File: config.mk
export PLATFORM = ihp-sg13g2
export DESIGN_NAME = ecc_seq_ctrl
export DESIGN_NICKNAME = d
export VERILOG_FILES = /design/src/rtl/ecc_seq_ctrl.sv
export SDC_FILE = /design/constraint.sdc
export NUM_CORES = 1
export LEC_CHECK = 0
export ABC_AREA = 1
export BUFFER_PORTS_ARGS = -buffer_cell sg13g2_buf_1
export CAP_MARGIN = 20
export CORE_MARGIN = 17
export CORE_UTILIZATION = 55
export CTS_CLUSTER_DIAMETER = 40
export DETAILED_ROUTE_END_ITERATION = 12
export GPL_ROUTABILITY_DRIVEN = 0
export PLACE_DENSITY = 0.78
export SYNTH_ARGS = -nofsm -noshare
export SYNTH_HDL_FRONTEND = slang
export SYNTH_SLANG_ARGS = --single-unit
File: constraint.sdc
create_clock -name clk -period 7.3 [get_ports clk]
set_clock_uncertainty 0.05 [all_clocks]
set_input_delay 1.46 -clock clk [delete_from_list [all_inputs] [get_ports clk]]
set_output_delay 1.46 -clock clk [all_outputs]
set_load 0.02 [all_outputs]
File: src/rtl/ecc_seq_ctrl.sv
// Scalar-multiplication sequencer for the shared modular ALU: PRE-CAL, double-and-add
// over the scalar, Fermat inversion chain, then DIV-MUL. Control only, no datapath.
module ecc_seq_ctrl #(
   parameter int                 SCALAR_W = 255,
   parameter int                 INV_W    = 255,
   parameter logic [INV_W-1:0]   INV_EXP  =
      255'h7FFFFFFF_FFFFFFFF_FFFFFFFF_FFFFFFFF_FFFFFFFF_FFFFFFFF_FFFFFFFF_FFFFFFEB
) (
   input  logic                clk,
   input  logic                rst,
   input  logic                start,
   input  logic [SCALAR_W-1:0] scalar,
   output logic                busy,
   output logic                done,
   output logic [2:0]          phase,
   output logic [7:0]          bit_idx,
   output logic                alu_valid,
   output logic [1:0]          alu_state,
   output logic                alu_keep,
   output logic                alu_consec,
   input  logic                alu_ready
);

   typedef enum logic [2:0] {
      S_IDLE   = 3'd0,
      S_PRE    = 3'd1,
      S_MUL    = 3'd2,
      S_INV    = 3'd3,
      S_DIVMUL = 3'd4,
      S_DONE   = 3'd5
   } state_t;

   localparam logic [7:0] MUL_TOP = 8'(SCALAR_W - 1);
   localparam logic [7:0] INV_TOP = 8'(INV_W - 1);

   state_t                state;
   logic [SCALAR_W-1:0]   scalar_q;
   logic [7:0]            idx_dec;
   logic [SCALAR_W-1:0]   mul_sh;
   logic [INV_W-1:0]      inv_sh;
   logic                  op_end;

   // A ready coinciding with the launch pulse cannot belong to the op being launched.
   assign op_end = alu_ready && !alu_valid;
   assign phase  = state;

   always_comb begin
      idx_dec = bit_idx - 8'd1;
      mul_sh  = scalar_q >> idx_dec;
      inv_sh  = INV_EXP >> idx_dec;
   end

   always_ff @(posedge clk or posedge rst) begin
      if (rst) begin
         state      <= S_IDLE;
         scalar_q   <= '0;
         busy       <= 1'b0;
         done       <= 1'b0;
         bit_idx    <= 8'd0;
         alu_valid  <= 1'b0;
         alu_state  <= 2'd0;
         alu_keep   <= 1'b0;
         alu_consec <= 1'b0;
      end else begin
         // NOTE: pulse outputs default low here so every branch below only states when they fire.
         alu_valid <= 1'b0;
         done      <= 1'b0;
         case (state)
            S_IDLE: begin
               if (start) begin
                  state      <= S_PRE;
                  scalar_q   <= scalar;
                  busy       <= 1'b1;
                  alu_valid  <= 1'b1;
                  alu_state  <= 2'd0;
                  bit_idx    <= 8'd0;
                  alu_keep   <= 1'b0;
                  alu_consec <= 1'b0;
               end
            end
            S_PRE: begin
               if (op_end) begin
                  state      <= S_MUL;
                  alu_valid  <= 1'b1;
                  alu_state  <= 2'd1;
                  bit_idx    <= MUL_TOP;
                  alu_consec <= scalar_q[SCALAR_W-1];
                  alu_keep   <= (MUL_TOP != 8'd0);
               end
            end
            S_MUL: begin
               if (op_end) begin
                  if (bit_idx == 8'd0) begin
                     state      <= S_INV;
                     alu_valid  <= 1'b1;
                     alu_state  <= 2'd2;
                     bit_idx    <= INV_TOP;
                     alu_consec <= INV_EXP[INV_W-1];
                     alu_keep   <= (INV_TOP != 8'd0);
                  end else begin
                     bit_idx    <= idx_dec;
                     alu_consec <= mul_sh[0];
                     alu_keep   <= (idx_dec != 8'd0);
                  end
               end
            end
            S_INV: begin
               if (op_end) begin
                  if (bit_idx == 8'd0) begin
                     state      <= S_DIVMUL;
                     alu_valid  <= 1'b1;
                     alu_state  <= 2'd3;
                     bit_idx    <= 8'd0;
                     alu_consec <= 1'b0;
                     alu_keep   <= 1'b0;
                  end else begin
                     bit_idx    <= idx_dec;
                     alu_consec <= inv_sh[0];
                     alu_keep   <= (idx_dec != 8'd0);
                  end
               end
            end
            S_DIVMUL: begin
               if (op_end) begin
                  state     <= S_DONE;
                  done      <= 1'b1;
                  busy      <= 1'b0;
                  alu_state <= 2'd0;
               end
            end
            S_DONE: begin
               state <= S_IDLE;
            end
            default: begin
               state <= S_IDLE;
            end
         endcase
      end
   end

endmodule

==> flow_metrics.tcl, run 1 <==
set metrics [dict create \
    synth_top_cells_by_count "dfrbpq_1, nand2_1, mux2_1, nor2_1, nand3_1" \
    reg2reg_depth 22 \
    synth_largest_area_cell "dfrbpq_1" \
    cts_resized 0 \
    htreeDepth 3 \
    cts_buffer_depth 3 \
    period_share_pct 43.4 \
    endpoint "scalar_q[125]" \
    max_freq_mhz 316 \
    finalHoldViolCount 0 \
    finalInstanceArea_um2 28700 \
    rsz0062_at_grt "false" \
    hold_buffers 0 \
    worst_pin_slew_ns 0.450 \
    ys_warn_count 1 \
    wl_mm 53.2 \
    max-slew-margin-rel_pct 82.1 \
    antenna_found_initial 0 \
    clock_latency_ns 0.31 \
    r2r_slack_ns 4.38 \
    grt-ovfl-total 0 \
    cts_buffers 57 \
    final_nets 1891 \
    die_w_um 241 \
    critPathRequiredTime_ns 7.45 \
    synthesis.nets 1482 \
    cts_tree "done" \
    powerDensity_nw_per_um2 240 \
    dieArea_um2 57900 \
    ctsRootBufferMaster "buf_8" \
    placed_area_um2 25800 \
    ys_seq_area_share_pct 56.9 \
    synth_top_area_share_pct 56.9 \
    cp.arrival_ns 3.31 \
    finalSetupTns_ns 0 \
    diodes 0 \
    avgSynthCellArea_um2 19.2 \
    cp_max_fo 8 \
    vias 10300 \
    place_ws_ns 3.83 \
    drv_fanout 0 \
    io_pins 277 \
    clk_pin_slew_ns 0.02 \
    drc 0 \
    core_um2 42100 \
    dp_hpwl_mm 42.2 \
    grt_usage_pct 12.0 \
    synth_area_leaders "dfrbpq_1, mux2_1, nand2_1" \
    hp-class "reg -> reg" \
    grt_max_degree 9 \
    drive_gt1_share_pct 6.13 \
    first_global_vias 10800 \
    worst-setup-path-type "in -> reg" \
    peakVddDrop_mv 6.95 \
    ys.flop_type "dfrbpq_1" \
    setup_viol 0 \
    cts_setup_buffers 0 \
    period_needed_ns 3.16 \
    via_per_inst 6.20 \
    setup_slack_ns 4.14 \
    start_kind "input port" \
    cp-startpoint "start" \
    rows 54 \
    initial_utilization_pct 55.8 \
    synthDistinctLibCells 27 \
    grt_first_pass_wirelength_mm 79.6 \
    drtIter0Drc 672 \
    io_buffers 276 \
    numClockSinks 273 \
    p_leak_nw 1070 \
    wire_per_inst_um 32.0 \
    synth.most_common_cell "dfrbpq_1" \
    finalMaxSlewViolations 0 \
    die_y_um 241 \
    max_cap_violations 0 \
    synthCells 1223 \
    synth_seq_cells 273 \
    n_fill_cell 1892 \
    power.total_mw 6.88 \
    outcome "finished clean" \
    firstDrtPassIters 5 \
    tap_cells 0 \
    endpoint_kind "register" \
    area_growth_pct 22.2 \
    timing.rr.start "bit_idx[0]" \
    antenna_left 0 \
    synth_area_um2 23500 \
    timing.rr.end "alu_consec" \
]
## power by group
group	switching, mW	internal, mW
clock	0.515	1.22
combinational	1.05	0.802
sequential	0.271	3.02
total	1.83	5.05
## routing by layer
layer / track usage, % / routed length, um / vias up
Metal5: 0 / 0 / -
Metal4: 0.391 / 1800 / 0
Metal3: 19.1 / 24000 / 278
Metal2: 29.4 / 27500 / 4807
Metal1: - / - / 5234
## worst min path at each step
stage | slack (ns) | endpoint | startpoint | cells after the start
5_1_grt | 0.25 | scalar_q[185] | scalar_q[185] | 2
2_1_floorplan | 0.22 | scalar_q[186] | scalar_q[186] | 2
4_1_cts | 0.24 | scalar_q[185] | scalar_q[185] | 2
6_report | 0.24 | alu_state[0] | alu_state[0] | 2
3_5_place_dp | 0.23 | scalar_q[185] | scalar_q[185] | 2
3_3_place_gp | 0.23 | alu_state[0] | alu_state[0] | 2
## logic make-up after synthesis
logic type | after synthesis | synth area share, %
AND/OR/NAND/NOR | 444 | 14.8
flip-flops | 273 | 56.9
XOR/XNOR | 4 | 0.247
buffers and inverters | 136 | 4.86
multiplexers | 222 | 17.1
AO/OA/AOI/OAI | 144 | 6.05
## cells in the final DEF, fill, tap and decap left out
cell and n:
nor3_1 8, and2_1 1, a22oi_1 62, nor2_1 100, a21oi_1 50, inv_2 10
xnor2_1 4, buf_1 422, dfrbpq_1 273, nor2_2 5, buf_8 22, nand3_1 85
nand2_2 5, mux2_1 222, a21oi_2 1, nor2b_1 6, nand4_1 1, nand2b_1 2
nor3_2 2, inv_4 5, nor2b_2 2, nand2_1 227, o21ai_1 31, buf_16 50
inv_1 69
## worst max-delay path, stage by stage
cell and delay (ns):
buf_1 0.07, nand3_1 0.06, buf_1 0.23, buf_1 0.20
buf_1 0.18, buf_1 0.19, buf_1 0.21, buf_1 0.25
buf_1 0.23, mux2_1 0.20
## final cells by class
type                    count  area [um2]  area share [%]
flip-flops and latches    273       13400            46.6
inverters                  64         363            1.26
multi-input cells         814        8990            31.3
clock inverters            20         140           0.487
repair buffers            422        3060            10.7
clock buffers              72        2790            9.71
## metrics by stage
step	instances	hold slack [ns]	utilization, %
after CTS	1665	0.240	68.2
after detailed placement	1573	0.233	61.2
after floorplan	1223	0.216	-
after global routing	1665	0.255	68.2
after global placement	1573	0.226	61.2
final	1665	0.238	68.2
## registers in the layout, indices dropped and copies added (netlist names)
name and count:
scalar_q 255, bit_idx 8, phase 3, alu_state 2
alu_consec 1, alu_keep 1, alu_valid 1, busy 1
done 1
Note: power is estimated with default switching activity, not from simulation.
==> run 2: changes to the inputs <==
Settings changed: CORE_UTILIZATION 55 to 50, PLACE_DENSITY 0.78 to 0.75.
Clock period 7.3 ns to 2.9 ns, I/O delays scaled along.
==> run 2 against run 1 <==
Effect of this change: via count up 0.85%; critical endpoint is now alu_consec; worst hold slack better by 0.0038 ns; clock-buffer cell count down 9; flip-flop and latch count unchanged; setup slack worse by 3.6 ns; core utilization down 5.5 points; register-to-register slack worse by 3.9 ns; critical path depth up 7; non-clock buffer count up 10; die area up 8.6%; clock power up 140%; sequential power rose to 2.5 times the previous value; largest cell class unchanged.
==> flow_metrics.tcl, run 2 (synthesis gave the netlist of run 1 again) <==
set metrics [dict create \
    endpoint_kind "register" \
    p_leak_nw 1280 \
    finalMaxSlewViolations 0 \
    max_cap_violations 0 \
    grt_first_pass_wirelength_mm 82.3 \
    peakVddDrop_mv 9.41 \
    placed_area_um2 25900 \
    antenna_found_initial 0 \
    cts_buffer_depth 3 \
    rows 56 \
    core_um2 45800 \
    setup_slack_ns 0.507 \
    top_register "scalar_q" \
    hp-class "reg -> reg" \
    firstDrtPassIters 5 \
    tap_cells 0 \
    final_common_cell "buf_1" \
    clk_pin_slew_ns 0.03 \
    first_global_vias 11100 \
    final_cell_mix "buf_1, dfrbpq_1, nand2_1" \
    cp_max_fo 8 \
    worst-setup-path-type "reg -> reg" \
    dieArea_um2 62900 \
    start_kind "register" \
    die_y_um 251 \
    area_growth_pct 22.2 \
    largest_register_ffs 255 \
    final_nets 1901 \
    wire_per_inst_um 33.0 \
    io_buffers 276 \
    period_needed_ns 2.39 \
    place_ws_ns 0.584 \
    critPathRequiredTime_ns 3.03 \
    grt-ovfl-total 0 \
    diodes 0 \
    clock_latency_ns 0.31 \
    drive_gt1_share_pct 7.22 \
    drv_fanout 0 \
    finalHoldViolCount 0 \
    worst_pin_slew_ns 0.600 \
    rsz0062_at_grt "false" \
    cts_buffers 57 \
    powerDensity_nw_per_um2 597 \
    dp_hpwl_mm 44.8 \
    wl_mm 55.4 \
    cts_resized 0 \
    finalSetupTns_ns 0 \
    n_fill_cell 2250 \
    cp.arrival_ns 2.52 \
    initial_utilization_pct 51.3 \
    period_share_pct 82.5 \
    max_freq_mhz 418 \
    drtIter0Drc 605 \
    grt_usage_pct 11.4 \
    fin_util_pct 62.7 \
    die_w_um 251 \
    htreeDepth 3 \
    drc 0 \
    hold_buffers 0 \
    via_per_inst 6.21 \
    vias 10400 \
    grt_max_degree 9 \
    ctsRootBufferMaster "buf_8" \
    max-slew-margin-rel_pct 76.1 \
    antenna_left 0 \
    cts_tree "done" \
    setup_viol 0 \
    cts_setup_buffers 0 \
    numClockSinks 273 \
    finalInstanceArea_um2 28700 \
    io_pins 277 \
    outcome "finished clean" \
]
-- run 2: per-stage QoR --
step / instances / power (mW) / hold WS [ns]
global placement: 1583 / 12.8 / 0.228
finish: 1677 / 17.2 / 0.241
floorplan: 1223 / 11.6 / 0.216
global route: 1677 / 18.0 / 0.257
detailed placement: 1583 / 13.0 / 0.233
CTS: 1677 / 17.2 / 0.241
-- run 2: path summary, 6_finish.rpt --
| kind | from | to | slack (ns) | cells after the start |
|---|---|---|---|---|
| worst max-delay path | bit_idx[1] | alu_consec | 0.51 | 17 |
| worst min-delay path | scalar_q[82] | scalar_q[82] | 0.24 | 2 |
| worst max register to register | bit_idx[1] | alu_consec | 0.51 | 17 |
| worst min register to register | scalar_q[82] | scalar_q[82] | 0.24 | 2 |
| max in group asynchronous | rst | scalar_q[72] | 1.52 | 6 |
| min in group asynchronous | rst | scalar_q[175] | 0.57 | 3 |
-- run 2: where the power goes --
group	internal (mW)	total (mW)	switching, mW
clock	2.85	4.17	1.31
combinational	2.06	4.64	2.58
sequential	7.61	8.35	0.744
total	12.5	17.2	4.64
-- run 2: area by class of cell --
class	instances	area [um2]	area share, %
clock buffer	63	2550	8.89
clock inverter	31	243	0.846
inverter	64	368	1.28
multi-input combinational	814	8990	31.3
sequential	273	13400	46.5
timing repair buffer	432	3210	11.2
-- run 2: critical path: stages, from the launching register on --
cell and delay [ns]:
dfrbpq_1 0.25, inv_1 0.20, nor2_1 0.52, buf_8 0.22
buf_1 0.15, nand2_1 0.08, nand2_1 0.07, nor2_1 0.06
nand2_1 0.04, nand3_1 0.07, nand3_1 0.06, nand3_1 0.13
nand2_2 0.06, nor2b_2 0.11, nor2b_2 0.04, nand2_2 0.03
nand2_2 0.05, a21oi_2 0.06
-- run 2: layer usage --
layer	share of wire (%)	routed length [um]	GRT usage, %	up-vias
Metal5	0.087	48	0	-
Metal1	-	-	-	5257
Metal2	50	27800	27.1	4856
Metal3	46	25500	19.0	287
Metal4	3.7	2070	0.241	7
==> run 3: changes to the inputs <==
Settings changed: CORE_UTILIZATION 50 to 55, PLACE_DENSITY 0.75 to 0.78.
Clock period 2.9 ns to 2.28 ns, I/O delays scaled along.
==> run 3 against run 2 <==
Effect of this change: via count up 0.63%; sequential share of layout area fell by 0.63 points; largest power group unchanged; global-route usage up 0.95 points; critical path type unchanged; setup slack lost 0.32 ns.
==> flow_metrics.tcl, run 3 (synthesis gave the netlist of run 1 again) <==
set metrics [dict create \
    crit_path_max_incr_delay_ns 0.29 \
    cts_buffers 57 \
    drtIter0Drc 642 \
    fin_util_pct 69.1 \
    finalMaxSlewViolations 0 \
    drive_gt1_share_pct 6.90 \
    crit_slowest_cell "nor2_1" \
    wire_per_inst_um 32.2 \
    min_from "alu_state[0]" \
    io_pins 277 \
    tap_cells 0 \
    drv_fanout 0 \
    cpMostUsedCell "nand2_1" \
    period_share_pct 91.6 \
    first_global_vias 11100 \
    core_um2 42100 \
    antenna_left 0 \
    final_nets 1922 \
    dieArea_um2 57900 \
    worst-setup-path-type "reg -> reg" \
    setup_viol 0 \
    outcome "finished clean" \
    grt_max_degree 9 \
    max-slew-margin-rel_pct 83.2 \
    die_w_um 241 \
    cp_cell_sequence "inv_1 -> nor2_1 -> buf_8 -> buf_1 -> nand2_1 -> nand2_1 -> nor2_1 -> nand2_1 -> nand3_1 -> nand3_1 -> nand3_1 -> nand2_1 -> nand2_1 -> nor2b_2 -> nor2b_2 -> nand2_2 -> nand2_2 -> a21oi_2" \
    top_register "scalar_q" \
    grt-ovfl-total 0 \
    ctsRootBufferMaster "buf_8" \
    cts_buffer_depth 3 \
    vias 10500 \
    clock_latency_ns 0.32 \
    rows 54 \
    largest_register_ffs 255 \
    final_cell_mix "buf_1, dfrbpq_1, nand2_1" \
    area_growth_pct 23.9 \
    antenna_found_initial 0 \
    r2r_slack_ns 0.19 \
    via_per_inst 6.18 \
    final_common_cell "buf_1" \
    io_buffers 276 \
    cp_max_fo 8 \
    finalHoldViolCount 0 \
    powerDensity_nw_per_um2 770 \
    start_kind "register" \
    finalSetupTns_ns 0 \
    firstDrtPassIters 5 \
    hp-class "reg -> reg" \
    n_fill_cell 1881 \
    critPathRequiredTime_ns 2.41 \
    cts_tree "done" \
    min_to "alu_state[0]" \
    reg2reg_depth 18 \
    worst_pin_slew_ns 0.421 \
    cp-startpoint "bit_idx[1]" \
    drc 0 \
    rsz0062_at_grt "false" \
    timing.rr.end "alu_consec" \
    wl_mm 54.6 \
    grt_first_pass_wirelength_mm 82.1 \
    clk_pin_slew_ns 0.02 \
    p_leak_nw 1040 \
    diodes 0 \
    grt_usage_pct 12.4 \
    htreeDepth 3 \
    timing.rr.start "bit_idx[1]" \
    die_y_um 241 \
    numClockSinks 273 \
    cts_setup_buffers 0 \
    max_freq_mhz 479 \
    period_needed_ns 2.09 \
    holdPathStages 2 \
    endpoint_kind "register" \
    initial_utilization_pct 55.8 \
    dp_hpwl_mm 43.4 \
    peakVddDrop_mv 12.6 \
    cp.arrival_ns 2.22 \
    max_cap_violations 0 \
]
-- run 3: where the power goes --
part | internal (mW) | total, mW | switching, mW
clock | 4.03 | 5.73 | 1.70
sequential | 9.68 | 10.6 | 0.912
combinational | 2.71 | 6.10 | 3.39
total | 16.4 | 22.4 | 6.00
-- run 3: how the worst max path moves through the flow --
stage | end | slack, ns
floorplan | alu_consec | 0.37
global placement | alu_consec | 0.24
detailed placement | alu_consec | 0.18
CTS | alu_consec | 0.15
global route | alu_consec | 0.007
finish | alu_consec | 0.19
-- run 3: through the flow --
step | setup slack (ns) | area (um2) | instances | power, mW | hold slack [ns]
floorplan | 0.371 | 23500 | 1223 | 14.8 | 0.216
detailed placement | 0.180 | 26100 | 1604 | 16.6 | 0.231
CTS | 0.149 | 29100 | 1695 | 22.4 | 0.240
global route | 0.00709 | 29100 | 1695 | 23.4 | 0.234
finish | 0.191 | 29100 | 1695 | 22.4 | 0.239
global placement | 0.237 | 26100 | 1604 | 16.5 | 0.228
-- run 3: what timing repair did --
action,in CTS,in global routing
gates resized for setup,0,2
hold buffers,0,0
setup endpoints to repair,0,1
-- run 3: worst max-delay path: cells and delay by family, from the launching register on --
kind	cells	cell delay (ns)
AOI/OAI and AO/OA	1	0.07
buffers and inverters	3	0.44
DFF	1	0.24
and+or+nand+nor	14	1.17
-- run 3: layout make-up --
class | instances | area, um2 | area share, %
flip-flops and latches | 273 | 13400 | 45.9
multi-input cells | 814 | 8990 | 30.9
repair buffers | 453 | 3390 | 11.6
clock buffers | 72 | 2870 | 9.87
inverters | 64 | 368 | 1.26
clock inverters | 19 | 132 | 0.455
-- run 3: metal layers --
layer / track usage [%] / routed length [um] / vias to the layer above / part of all wire, %
Metal5: 0 / 9 / - / 0.016
Metal4: 0.233 / 2180 / 2 / 4.0
Metal3: 20.0 / 24800 / 290 / 45
Metal2: 30.3 / 27700 / 4880 / 51
Metal1: - / - / 5301 / -
